## config.mk

```make
export PLATFORM = ihp-sg13g2
export DESIGN_NAME = prog_loader_flat
export DESIGN_NICKNAME = d
export VERILOG_FILES = /design/src/rtl/prog_loader_pkg.sv /design/src/rtl/prog_loader_if.sv /design/src/rtl/prog_loader_timeout.sv /design/src/rtl/prog_loader.sv /design/src/flat_wrapper.sv
export SDC_FILE = /design/constraint.sdc
export NUM_CORES = 1
export LEC_CHECK = 0
export BUFFER_PORTS_ARGS = -buffer_cell sg13g2_buf_4
export CAP_MARGIN = 0
export CORE_MARGIN = 20
export CORE_UTILIZATION = 50
export DETAILED_ROUTE_END_ITERATION = 7
export PLACE_DENSITY = 0.71
export RECOVER_POWER = 50
export SYNTH_ARGS = -nofsm -noshare
export SYNTH_HDL_FRONTEND = slang
export SYNTH_SLANG_ARGS = --single-unit
```

## constraint.sdc

```tcl
create_clock -name clk -period 4 [get_ports clk]
set_input_delay 0 -clock clk [delete_from_list [all_inputs] [get_ports clk]]
set_output_delay 0 -clock clk [all_outputs]
set_load 0.02 [all_outputs]
```

## src/rtl/prog_loader_pkg.sv

```systemverilog
// Shared definitions for the program loader: FSM state encoding and
// default sizing.
package prog_loader_pkg;

    localparam int unsigned ADDR_W_DEF  = 8;
    localparam int unsigned TIMEOUT_DEF = 1024;

    typedef enum logic [2:0] {
        ST_IDLE,
        ST_LEN,
        ST_HI,
        ST_LO,
        ST_CSUM,
        ST_DONE,
        ST_ERR
    } state_t;

endpackage

```

## src/rtl/prog_loader_if.sv

```systemverilog
// Byte stream in, program RAM write port out. The loader is the slave of
// the stream and drives the RAM write signals.
interface prog_loader_if
    import prog_loader_pkg::*;
#(
    parameter int unsigned ADDR_W = ADDR_W_DEF
) ();

    logic [7:0]        byte_in;
    logic              byte_valid;
    logic              byte_ready;
    logic              mem_we;
    logic [ADDR_W-1:0] mem_addr;
    logic [15:0]       mem_wdata;

    modport master (
        output byte_in, byte_valid,
        input  byte_ready, mem_we, mem_addr, mem_wdata
    );

    modport slave (
        input  byte_in, byte_valid,
        output byte_ready, mem_we, mem_addr, mem_wdata
    );

endinterface

```

## src/rtl/prog_loader_timeout.sv

```systemverilog
// Saturating idle-cycle counter. hit flags the cycle in which the count
// would reach TIMEOUT, so the owner can abort on that same edge.
module loader_timeout #(
    parameter int unsigned TIMEOUT = 1024
) (
    input  logic clk,
    input  logic rst_n,
    input  logic clear,
    input  logic enable,
    output logic hit
);

    localparam int unsigned CW = $clog2(TIMEOUT + 1);

    logic [CW-1:0] count;

    // Count idle cycles; clear wins, saturate at TIMEOUT.
    always_ff @(posedge clk or negedge rst_n) begin
        if (!rst_n) begin
            count <= '0;
        end else if (clear) begin
            count <= '0;
        end else if (enable && (count != CW'(TIMEOUT))) begin
            count <= count + CW'(1);
        end
    end

    assign hit = enable && !clear && (count == CW'(TIMEOUT - 1));

endmodule

```

## src/rtl/prog_loader.sv

```systemverilog
// Program-memory loader: assembles big-endian 16-bit words from a byte
// stream, writes them to program RAM, verifies an XOR checksum and then
// releases the fetch unit via core_en.
module prog_loader
    import prog_loader_pkg::*;
#(
    parameter int unsigned ADDR_W  = ADDR_W_DEF,
    parameter int unsigned TIMEOUT = TIMEOUT_DEF
) (
    input  logic            clk,
    input  logic            rst_n,
    input  logic            start,
    prog_loader_if.slave    bus,
    output logic            core_en,
    output logic            done,
    output logic            err,
    output logic [ADDR_W:0] word_count
);

    localparam logic [ADDR_W:0] DEPTH = {1'b1, {ADDR_W{1'b0}}};

    state_t            state;
    state_t            state_nx;
    logic              ready_q;
    logic              we_q;
    logic [ADDR_W-1:0] addr_q;
    logic [15:0]       wdata_q;
    logic [7:0]        hi_q;
    logic [7:0]        csum_q;
    logic [ADDR_W:0]   len_q;
    logic              xfer;
    logic              in_frame;
    logic              last_word;
    logic              hit;

    assign xfer      = bus.byte_valid && ready_q;
    assign in_frame  = (state == ST_HI) || (state == ST_LO) || (state == ST_CSUM);
    assign last_word = ((word_count + 1'b1) == len_q);

    assign bus.byte_ready = ready_q;
    assign bus.mem_we     = we_q;
    assign bus.mem_addr   = addr_q;
    assign bus.mem_wdata  = wdata_q;

    loader_timeout #(.TIMEOUT(TIMEOUT)) u_timeout (
        .clk    (clk),
        .rst_n  (rst_n),
        .clear  (xfer || !in_frame),
        .enable (in_frame),
        .hit    (hit)
    );

    // State register.
    always_ff @(posedge clk or negedge rst_n) begin
        if (!rst_n) begin
            state <= ST_IDLE;
        end else begin
            state <= state_nx;
        end
    end

    // Next-state decode; a transfer always takes priority over a timeout.
    always_comb begin
        state_nx = state;
        unique case (state)
            ST_IDLE, ST_DONE, ST_ERR: if (start) state_nx = ST_LEN;
            ST_LEN:  if (xfer) state_nx = ST_HI;
            ST_HI: begin
                if (xfer)     state_nx = ST_LO;
                else if (hit) state_nx = ST_ERR;
            end
            ST_LO: begin
                if (xfer)     state_nx = last_word ? ST_CSUM : ST_HI;
                else if (hit) state_nx = ST_ERR;
            end
            ST_CSUM: begin
                if (xfer)     state_nx = (bus.byte_in == csum_q) ? ST_DONE : ST_ERR;
                else if (hit) state_nx = ST_ERR;
            end
            default: state_nx = ST_IDLE;
        endcase
    end

    // Status outputs and byte_ready are registered from the next state, so
    // they change on the same edge as the state they describe.
    always_ff @(posedge clk or negedge rst_n) begin
        if (!rst_n) begin
            ready_q <= 1'b0;
            done    <= 1'b0;
            err     <= 1'b0;
            core_en <= 1'b0;
        end else begin
            ready_q <= (state_nx == ST_LEN) || (state_nx == ST_HI) ||
                       (state_nx == ST_LO)  || (state_nx == ST_CSUM);
            done    <= (state_nx == ST_DONE);
            err     <= (state_nx == ST_ERR);
            core_en <= (state_nx == ST_DONE);
        end
    end

    // Frame datapath: length latch, word assembly, RAM write, checksum.
    always_ff @(posedge clk or negedge rst_n) begin
        if (!rst_n) begin
            we_q       <= 1'b0;
            addr_q     <= '0;
            wdata_q    <= '0;
            hi_q       <= '0;
            csum_q     <= '0;
            len_q      <= '0;
            word_count <= '0;
        end else begin
            we_q <= 1'b0;
            if (xfer) begin
                unique case (state)
                    ST_LEN: begin
                        len_q      <= (bus.byte_in == 8'h00) ? DEPTH : (ADDR_W + 1)'(bus.byte_in);
                        csum_q     <= '0;
                        word_count <= '0;
                        addr_q     <= '0;
                    end
                    ST_HI: begin
                        hi_q   <= bus.byte_in;
                        csum_q <= csum_q ^ bus.byte_in;
                    end
                    ST_LO: begin
                        csum_q     <= csum_q ^ bus.byte_in;
                        we_q       <= 1'b1;
                        wdata_q    <= {hi_q, bus.byte_in};
                        addr_q     <= word_count[ADDR_W-1:0];
                        word_count <= word_count + 1'b1;
                    end
                    default: ;
                endcase
            end
        end
    end

endmodule

```

## src/flat_wrapper.sv

```systemverilog
// flat-port wrapper written by rule: the top's interface ports become plain ports
module prog_loader_flat import prog_loader_pkg::*;
#(
    parameter int unsigned ADDR_W  = ADDR_W_DEF,
    parameter int unsigned TIMEOUT = TIMEOUT_DEF
)
  (clk, rst_n, start, core_en, done, err, word_count, bus_byte_in, bus_byte_valid, bus_byte_ready, bus_mem_we, bus_mem_addr, bus_mem_wdata);
  prog_loader_if #(.ADDR_W(ADDR_W)) bus_i ();
  input  logic clk;
  input  logic rst_n;
  input  logic start;
  output logic core_en;
  output logic done;
  output logic err;
  output logic [ADDR_W:0] word_count;
  input wire logic [$bits(bus_i.byte_in)-1:0] bus_byte_in;
  input wire logic [$bits(bus_i.byte_valid)-1:0] bus_byte_valid;
  output wire logic [$bits(bus_i.byte_ready)-1:0] bus_byte_ready;
  output wire logic [$bits(bus_i.mem_we)-1:0] bus_mem_we;
  output wire logic [$bits(bus_i.mem_addr)-1:0] bus_mem_addr;
  output wire logic [$bits(bus_i.mem_wdata)-1:0] bus_mem_wdata;
  assign bus_i.byte_in = bus_byte_in;
  assign bus_i.byte_valid = bus_byte_valid;
  assign bus_byte_ready = bus_i.byte_ready;
  assign bus_mem_we = bus_i.mem_we;
  assign bus_mem_addr = bus_i.mem_addr;
  assign bus_mem_wdata = bus_i.mem_wdata;
  prog_loader #(.ADDR_W(ADDR_W), .TIMEOUT(TIMEOUT)) u_core (.clk(clk), .rst_n(rst_n), .start(start), .bus(bus_i), .core_en(core_en), .done(done), .err(err), .word_count(word_count));
endmodule
```

==> results of run 1 <==
-- worst paths after layout --
kind                                              to  slack [ps]  cells past startpoint
max                            u_core.bus.byte_ready        2080                      7
max reg2reg                    u_core.bus.byte_ready        2080                      7
min                        u_core.u_timeout.count[1]          30                      4
min in group asynchronous            u_core.state[2]         360                      2
min reg2reg                   u_core.bus.mem_addr[6]         300                      2
max in group asynchronous    u_core.bus.mem_wdata[0]        2850                      5
-- layer usage --
metal / vias up / share of wire, % / GRT usage (%)
Metal2: 1282 / 57 / 19.0
Metal3: 74 / 40 / 9.99
Metal1: 1474 / - / -
Metal5: - / 0 / 0
Metal4: 0 / 3.2 / 0.306
-- power breakdown --
group / switching (mW) / internal, mW / total (mW)
logic: 0.364 / 0.295 / 0.659
registers: 0.118 / 1.39 / 1.51
clock network: 0.198 / 0.304 / 0.502
-- logic make-up after synthesis --
family | synth area share (%)
and+or+nand+nor | 16.2
buffers and inverters | 4.65
muxes | 8.43
xor gates and xnor gates | 5.00
AOI/OAI and AO/OA | 9.89
DFF | 55.8
-- flip-flops by register name, summed over array words and instances, names as in the netlist, 3 cells and up --
register,cells
u_core.hi_q,8
u_core.u_timeout.count,11
u_core.word_count,9
u_core.csum_q,8
u_core.bus.mem_wdata,16
u_core.bus.mem_addr,8
u_core.state,3
u_core.len_q,9
-- cells in the final DEF (no fill, tap or decap), drive strengths merged, types with 10 or more instances in the layout --
cell    count
a22oi      12
buf        93
dfrbpq     76
inv        32
mux2       31
nand2      20
nand2b     18
nand3      13
nor2       13
nor3       10
o21ai      37
xnor2      12
xor2       11
-- layout make-up --
class                      count  area share (%)
clock buffer                  17            5.08
clock inverter                 4           0.282
inverter                      28            1.98
multi-input combinational    236            34.2
sequential                    76            48.3
timing repair buffer          85            10.2
-- per-stage QoR --
stage          power [mW]  setup WS (ps)  utilization [%]  instances  hold slack (ps)
6_report             2.67           2080             61.1        446             27.5
3_3_place_gp         2.23           2180             58.8        416              192
2_1_floorplan        1.97           2400                -        356             95.6
4_1_cts              2.76           2070             63.2        446             8.40
3_5_place_dp         2.25           2080             58.8        416              195
5_1_grt              2.80           1940             61.1        446             26.2
-- worst min-delay path, cell delays in order --
cell and delay [ps]:
buf_4 70, nand2_1 60, o21ai_1 140, nor2_1 60
-- timing repair --
action,in CTS,in global routing
setup endpoints to repair,0,0
hold buffers,9,0
hold endpoints to repair,34,0
resized for setup,0,0
==> impl_metrics.ini, run 1 <==
[cts]
clock_latency_ps = 340
cts.sinks = 76
numCtsBuffers = 17
clk_path_buf_depth = 2
cts_tree = built
cts_root_buf = buf_4
cts_setup_buffers = 0
clkTransAtPathRegs_ps = 30
h-tree-depth = 4

[timing]
period_minus_slack_ps = 1920
setup_violations = 0
drv_fanout = 1
fin_worst_skew_ps = 7.29
relSlewSlack_pct = 69.5
final_max_slew_viol_count = 0
tightest_slew_ps = 765
min_period_over_period_pct = 47.9
clock.fmax_mhz = 522
rsz0062_at_grt = false
hold_violations = 0
setup-tns-final_ps = 0

[route]
drc_errors = 0
wire_per_inst_um = 27.0
via_per_inst = 6.35
routed-wl-metal4_um = 381
vias = 2830
wl_metal2_mm = 6.81
dr.pass1.iters = 4
drt-total-wl_mm = 12.0
dr.first_iter.drc_count = 120
wl_metal3_mm = 4.83
antenna_left = 0

[power]
p_leak_nw = 356
ir_drop_mv = 5.04
power.density_nw_per_um2 = 346

[critical_path]
crit_family = simple AND/OR/NAND/NOR gates
cp_max_fo = 8
r2r-start = u_core.word_count[2]
cp_slowest_cell = nand4_1
worst-endpoint-arrival_ps = 2120
slowest_delay_ps = 370
crit_chain = nand4_1 -> nor3_2 -> mux2_1 -> a221oi_1 -> or4_1 -> o21ai_1 -> xnor2_1
endpoint_kind = flip-flop
cp-start-kind = flip-flop
cp-startpoint = u_core.word_count[2]
path_buf_inv = 0
path_class = flip-flop to flip-flop
critical_path_required_ps = 4210

[synthesis]
syn_area_sq_um = 6670
ys_seq_area_share_pct = 55.8
yosys_warnings = 1
yosys.area.top_type = dfrbpq_1
synth_area_leaders = dfrbpq_1 (56%), mux2_1 (8.4%), o21ai_1 (5.0%)
synth_top_area_share_pct = 55.8
ys_ff_latch = 76
syn-instance-count = 356
syn_avg_cell_area_sq_um = 18.7
synth_flop_cell = dfrbpq_1
synth_cell_types = 30
yosysMostFrequentCell = dfrbpq_1
synthTopCellsByCount = dfrbpq_1 (76), o21ai_1 (37), mux2_1 (31)
syn_nets = 368

[floorplan]
io_pins = 50
die_height_um = 156
die_w_um = 156
coreArea_sq_um = 12600
dieArea_sq_um = 24200
n_tap_cell = 0
num_rows = 29
start_util_pct = 52.8

[flow_run]
cap_violations = 0

[placed_design]
dpl_cell_area_sq_um = 7420
hpwl_mm = 8.91
routabilityCongestion = 0.466
io_buffers = 49

[status]
violations = fanout limit
outcome = finished, violations left

[grt]
grt_pass1_vias = 2856
grt_max_degree = 17
antenna_found_initial = 0
overflow = 0
grt_use_total_pct = 7.04
grt_pass1_wl_mm = 19.0

[finish]
multi_input_area_sq_um = 2640
design_area_sq_um = 7710
insertedDiodeCount = 0
drive_gt1_share_pct = 6.95
seqCellArea_sq_um = 3720
num-fill-cells = 631
nNetsFinal = 456
area_growth_syn_to_layout_pct = 15.6

[worst_hold_path]
min_from = bus_byte_valid
hold_path.class = primary input to flip-flop
No activity file was read; power rests on OpenSTA's default activity.
==> run 2, diff against run 1 <==
--- a/config.mk
+++ b/config.mk
@@ -5,12 +5,13 @@
 export SDC_FILE = /design/constraint.sdc
 export NUM_CORES = 1
 export LEC_CHECK = 0
+export ABC_AREA = 1
 export BUFFER_PORTS_ARGS = -buffer_cell sg13g2_buf_4
 export CAP_MARGIN = 0
 export CORE_MARGIN = 20
 export CORE_UTILIZATION = 50
 export DETAILED_ROUTE_END_ITERATION = 7
-export PLACE_DENSITY = 0.71
+export PLACE_DENSITY = 0.74
 export RECOVER_POWER = 50
 export SYNTH_ARGS = -nofsm -noshare
 export SYNTH_HDL_FRONTEND = slang
==> constraint.sdc (replaced) <==
create_clock -name clk -period 1.6 [get_ports clk]
set_input_delay 0 -clock clk [delete_from_list [all_inputs] [get_ports clk]]
set_output_delay 0 -clock clk [all_outputs]
set_load 0.02 [all_outputs]
==> run 2 against run 1 <==
Net effect: the run still ends with fanout limit unresolved; largest cell class unchanged; final area increased by 3.2%; largest power group unchanged; synthesized cell count increased by 17%; non-clock buffer count increased by 16; clock power increased by 150%; sequential power increased by 140%; highest routed layer is now Metal5; power increased by 140%; register-to-register slack got worse by 2000 ps; critical endpoint is now u_core.core_en; critical path depth increased by 6.
==> impl_metrics.ini, run 2 <==
[grt]
grt_max_degree = 17
grt_pass1_vias = 3149
overflow = 0
grt_use_total_pct = 7.08
antenna_found_initial = 0
grt_pass1_wl_mm = 19.2

[floorplan]
die_height_um = 155
start_util_pct = 52.6
die_w_um = 155
coreArea_sq_um = 12600
io_pins = 50
n_tap_cell = 0
dieArea_sq_um = 24000
num_rows = 29

[finish]
final_cell_mix = dfrbpq_1 (73), buf_1 (68), nand2_1 (64)
area_growth_syn_to_layout_pct = 20.3
final_common_cell = dfrbpq_1
design_area_sq_um = 7960
insertedDiodeCount = 0
largest_register_ffs = 16
num-fill-cells = 639
nNetsFinal = 539
drive_gt1_share_pct = 12.7
instances_no_fill = 529

[route]
drc_errors = 0
wl_metal3_mm = 5.59
antenna_left = 0
wire_per_inst_um = 22.8
wl_metal2_mm = 6.01
dr.first_iter.drc_count = 126
drt-total-wl_mm = 12.0
routed-wl-metal4_um = 385
via_per_inst = 5.87
vias = 3107
dr.pass1.iters = 4

[flow_run]
cap_violations = 0

[synthesis]
synth_area_leaders = dfrbpq_1 (56%), nand2_1 (7.8%), o21ai_1 (5.6%)
yosys.area.top_type = dfrbpq_1
yosys_warnings = 1
ys_ff_latch = 76
synthTopCellsByCount = dfrbpq_1 (76), nand2_1 (71), inv_1 (60)
syn_area_sq_um = 6620
ys_seq_area_share_pct = 56.3
syn_avg_cell_area_sq_um = 15.9
synth_cell_types = 28
yosysMostFrequentCell = dfrbpq_1
syn-instance-count = 417
syn_nets = 429
synth_top_area_share_pct = 56.3
synth_flop_cell = dfrbpq_1

[cts]
cts_tree = built
numCtsBuffers = 17
cts_root_buf = buf_4
clock_latency_ps = 330
clkTransAtPathRegs_ps = 30
cts.sinks = 76
clk_path_buf_depth = 2
h-tree-depth = 4

[critical_path]
path_class = flip-flop to flip-flop
cp-start-kind = flip-flop
endpoint_kind = flip-flop
critical_path_required_ps = 1810
worst-endpoint-arrival_ps = 1680
cp_max_fo = 6
r2r-start = u_core.word_count[0]
cp-startpoint = u_core.word_count[0]

[power]
switchingPower_mw = 1.65
swShare_pct = 25.9
power_frac_seq_pct = 56.6
p_leak_nw = 334
ir_drop_mv = 14.0
p_clk_share_pct = 19.7
intPower_mw = 4.72
power_frac_comb_pct = 23.7
power.density_nw_per_um2 = 800

[worst_hold_path]
hold_path.class = primary input to flip-flop
min_from = bus_byte_valid

[placed_design]
hpwl_mm = 9.24
dp.cells = 488
io_buffers = 49
dpl_cell_area_sq_um = 7500
routabilityCongestion = 0.523

[timing]
period_minus_slack_ps = 1480
min_period_over_period_pct = 92.2
drv_fanout = 1
clock.fmax_mhz = 678
final_max_slew_viol_count = 0
hold_violations = 0
fin_worst_skew_ps = 4.92
relSlewSlack_pct = 91.0
tightest_slew_ps = 225
setup_violations = 0

[status]
violations = fanout limit
outcome = finished, violations left
[run 2: changes by cell type in the layout (fill, tap and decap cells not counted), moves of 9 or more]
cell      change
nand2_2      +12
nor2_1       +26
mux2_1       -23
nand2b_1     -16
and2_1        -9
inv_1        +31
nand3_1      +20
nand2_1      +45
a22oi_1      -11
[run 2: kinds of logic after synthesis]
family	synth area share, %
compound gates	8.31
xor+xnor	3.07
buf+inv	6.20
flops	56.3
mux	2.19
simple gates	24.0
[run 2: path summary, 6_finish.rpt]
| check | end | slack [ps] | cells past startpoint |
|---|---|---|---|
| min | u_core.bus.mem_addr[6] | 70 | 5 |
| max in group asynchronous | u_core.bus.mem_addr[0] | 680 | 5 |
| min in group asynchronous | u_core.hi_q[2] | 290 | 2 |
| max reg2reg | u_core.core_en | 120 | 13 |
| min reg2reg | u_core.bus.mem_addr[1] | 290 | 2 |
| max | u_core.core_en | 120 | 13 |
[run 2: final cells by class]
| class | instances | area (sq um) | share of cell area, % |
|---|---|---|---|
| clock buffer | 17 | 392 | 4.92 |
| clock inverter | 4 | 21.8 | 0.273 |
| inverter | 61 | 336 | 4.22 |
| multi-input combinational | 270 | 2510 | 31.5 |
| sequential | 76 | 3730 | 46.8 |
| timing repair buffer | 101 | 974 | 12.2 |
[run 2: power groups by stage]
stage / Sequential, mW / Clock [mW] / Combinational, mW
after floorplan: 3.71 / 0 / 0.863
after global placement: 3.62 / 0 / 1.58
after detailed placement: 3.64 / 0 / 1.60
after CTS: 3.61 / 1.28 / 1.64
after global routing: 3.65 / 1.35 / 1.70
final: 3.61 / 1.25 / 1.51
[run 2: worst max-delay path, stage by stage, from the launching register on]
cell      delay [ps]
dfrbpq_2         230
nand2_2          100
nor3_2           120
nand3_1          100
buf_4            100
nor2b_2           70
nand2_2           80
nand2_1           60
nand3_1           70
nand2_1           60
nand3_1          120
a21oi_2          120
inv_1             60
nor3_2            60
[run 2: routing by layer]
layer	share of wire, %	up-vias	track usage [%]
Metal4	3.2	3	0
Metal3	46	74	11.5
Metal2	50	1395	17.5
Metal5	0.38	-	0
Metal1	-	1635	-
[run 2: what timing repair did]
| action | in CTS | in global routing |
|---|---|---|
| hold endpoints to repair | 35 | 0 |
| setup buffers | 0 | 10 |
| hold buffers | 10 | 0 |
| endpoints found under the setup margin | 0 | 4 |
| gates resized for setup | 0 | 11 |
[run 2: stage by stage]
step | hold slack, ps | power, mW | util, % | TNS, ps | worst slack, ps
after floorplan | 97.0 | 4.57 | - | 0 | 238
after global placement | 190 | 5.20 | 59.6 | 0 | 179
after detailed placement | 190 | 5.24 | 59.6 | 0 | 114
after CTS | 59.2 | 6.53 | 64.2 | 0 | 92.9
after global routing | 79.5 | 6.71 | 63.3 | -21.7 | -14.7
final | 74.1 | 6.37 | 63.3 | 0 | 124
==> run 3, diff against run 2 <==
==> constraint.sdc (replaced) <==
create_clock -name clk -period 1.3 [get_ports clk]
set_input_delay 0 -clock clk [delete_from_list [all_inputs] [get_ports clk]]
set_output_delay 0 -clock clk [all_outputs]
set_load 0.02 [all_outputs]
==> run 3 against run 2 <==
Net effect: setup slack got worse by 300 ps; final area up 6.8%; fmax about the same; clock-buffer cell count grew 11; wire length grew 4.8%; critical path depth grew 1; power up 29%; largest cell class unchanged; combinational power grew 41%; first-iteration DRC count increased by 37%; clock skew is essentially flat; sequential share of layout area is 2.9 points lower; the flow finishes with violations (fanout limit, setup timing); die area did not move.
==> impl_metrics.ini, run 3 (synthesized netlist as in run 2, its figures left out) <==
[route]
antenna_left = 0
dr.pass1.iters = 4
drc_errors = 0
drt-total-wl_mm = 12.6
via_per_inst = 5.49
wire_per_inst_um = 21.3
dr.first_iter.drc_count = 172
vias = 3252

[timing]
setup-tns-final_ps = -727
clock.fmax_mhz = 678
setup_violations = 5
fin_ws_ps = -175
fin_worst_skew_ps = 5.11
min_period_over_period_pct = 113
period_minus_slack_ps = 1470
tightest_slew_ps = 230
rsz0062_at_grt = true
hold_violations = 0
final_max_slew_viol_count = 0
drv_fanout = 1
relSlewSlack_pct = 90.8

[floorplan]
die_w_um = 155
num_rows = 29
start_util_pct = 52.6
io_pins = 50
n_tap_cell = 0
die_height_um = 155
coreArea_sq_um = 12600
dieArea_sq_um = 24000

[status]
outcome = finished, violations left
violations = fanout limit, setup timing

[grt]
grt_pass1_vias = 3359
overflow = 0
grt_max_degree = 17
antenna_found_initial = 0
grt_use_total_pct = 7.40
grt_pass1_wl_mm = 20.3

[cts]
h-tree-depth = 4
clkTransAtPathRegs_ps = 30
numCtsBuffers = 17
clk_path_buf_depth = 2
cts.sinks = 76
cts_root_buf = buf_4
clock_latency_ps = 330
cts_tree = built

[finish]
drive_gt1_share_pct = 14.4
num-fill-cells = 612
largest_register_ffs = 16
instances_no_fill = 592
final_common_cell = buf_1
insertedDiodeCount = 0
fin_util_pct = 67.6
final_cell_mix = buf_1 (121), dfrbpq_1 (71), nand2_1 (67)
seqCellArea_sq_um = 3730
nNetsFinal = 591
area_growth_syn_to_layout_pct = 28.5
multi_input_area_sq_um = 2530

[critical_path]
crit_family = simple AND/OR/NAND/NOR gates
worst-endpoint-arrival_ps = 1680
crit_chain = nand2_2 -> nor3_2 -> nand3_1 -> buf_2 -> nor2b_2 -> nand2_2 -> nand2_2 -> xnor2_1 -> inv_1 -> nor2_2 -> nand3_1 -> nand2_2 -> inv_2 -> nor3_2
slowest_delay_ps = 210
cp_max_fo = 5
endpoint_kind = flip-flop
cp_slowest_cell = dfrbpq_2
critical_path_required_ps = 1510
path_buf_inv = 3
cp-start-kind = flip-flop
path_class = flip-flop to flip-flop
crit_top_cell = nand2_2

[placed_design]
hpwl_mm = 9.64
io_buffers = 49
routabilityCongestion = 0.517
dp.cells = 538

[power]
p_leak_nw = 308
ir_drop_mv = 7.29
power.density_nw_per_um2 = 965
total_power_mw = 8.21

[flow_run]
cap_violations = 0

[worst_hold_path]
hold_path.class = primary input to flip-flop
run 3: final timing paths:
check	from	to	slack, ps	cells past startpoint
worst max-delay path	u_core.word_count[1]	u_core.core_en	-170	14
worst max register to register	u_core.word_count[1]	u_core.core_en	-170	14
worst min register to register	u_core.bus.mem_addr[2]	u_core.bus.mem_addr[2]	290	2
min in group asynchronous	rst_n	u_core.bus.mem_wdata[0]	300	2
worst min-delay path	bus_byte_in[7]	u_core.len_q[7]	250	4
max in group asynchronous	rst_n	u_core.word_count[5]	460	4
run 3: metal layers:
| layer | global-route usage (%) | vias up | wire [um] |
|---|---|---|---|
| Metal5 | 0 | - | 0 |
| Metal4 | 0 | 0 | 535 |
| Metal3 | 12.1 | 100 | 5600 |
| Metal2 | 18.2 | 1402 | 6480 |
| Metal1 | - | 1750 | - |
run 3: worst min-delay path, stage by stage:
cell	delay [ps]
dlygate4sd3_1	370
buf_4	90
nand2_1	40
o21ai_1	40
run 3: repair_timing:
item                                   in CTS  in global routing
hold buffers                               11                  0
pin swaps                                   7                 11
setup buffers                               8                  4
endpoints found under the hold margin      40                  0
setup endpoints to repair                   5                 32
gates cloned                                0                  0
resized for setup                           2                 17
run 3: cell type report:
class | count | area share (%)
flip-flops and latches | 76 | 43.9
multi-input cells | 270 | 29.7
repair buffers | 153 | 16.6
clock buffers | 28 | 5.55
inverters | 61 | 3.99
clock inverters | 4 | 0.256
run 3: report_power, final:
part,total [mW],switching [mW],internal [mW]
logic,2.13,1.25,0.886
registers,4.41,0.260,4.15
clock network,1.66,0.631,1.03
run 3: metrics by stage:
stage	hold WS, ps	cell area [sq um]	setup WS [ps]
after floorplan	97.0	6620	1.20
after global placement	184	7910	-53.3
after detailed placement	192	7910	-108
after CTS	226	8640	-133
after global routing	238	8500	-300
final	248	8500	-175
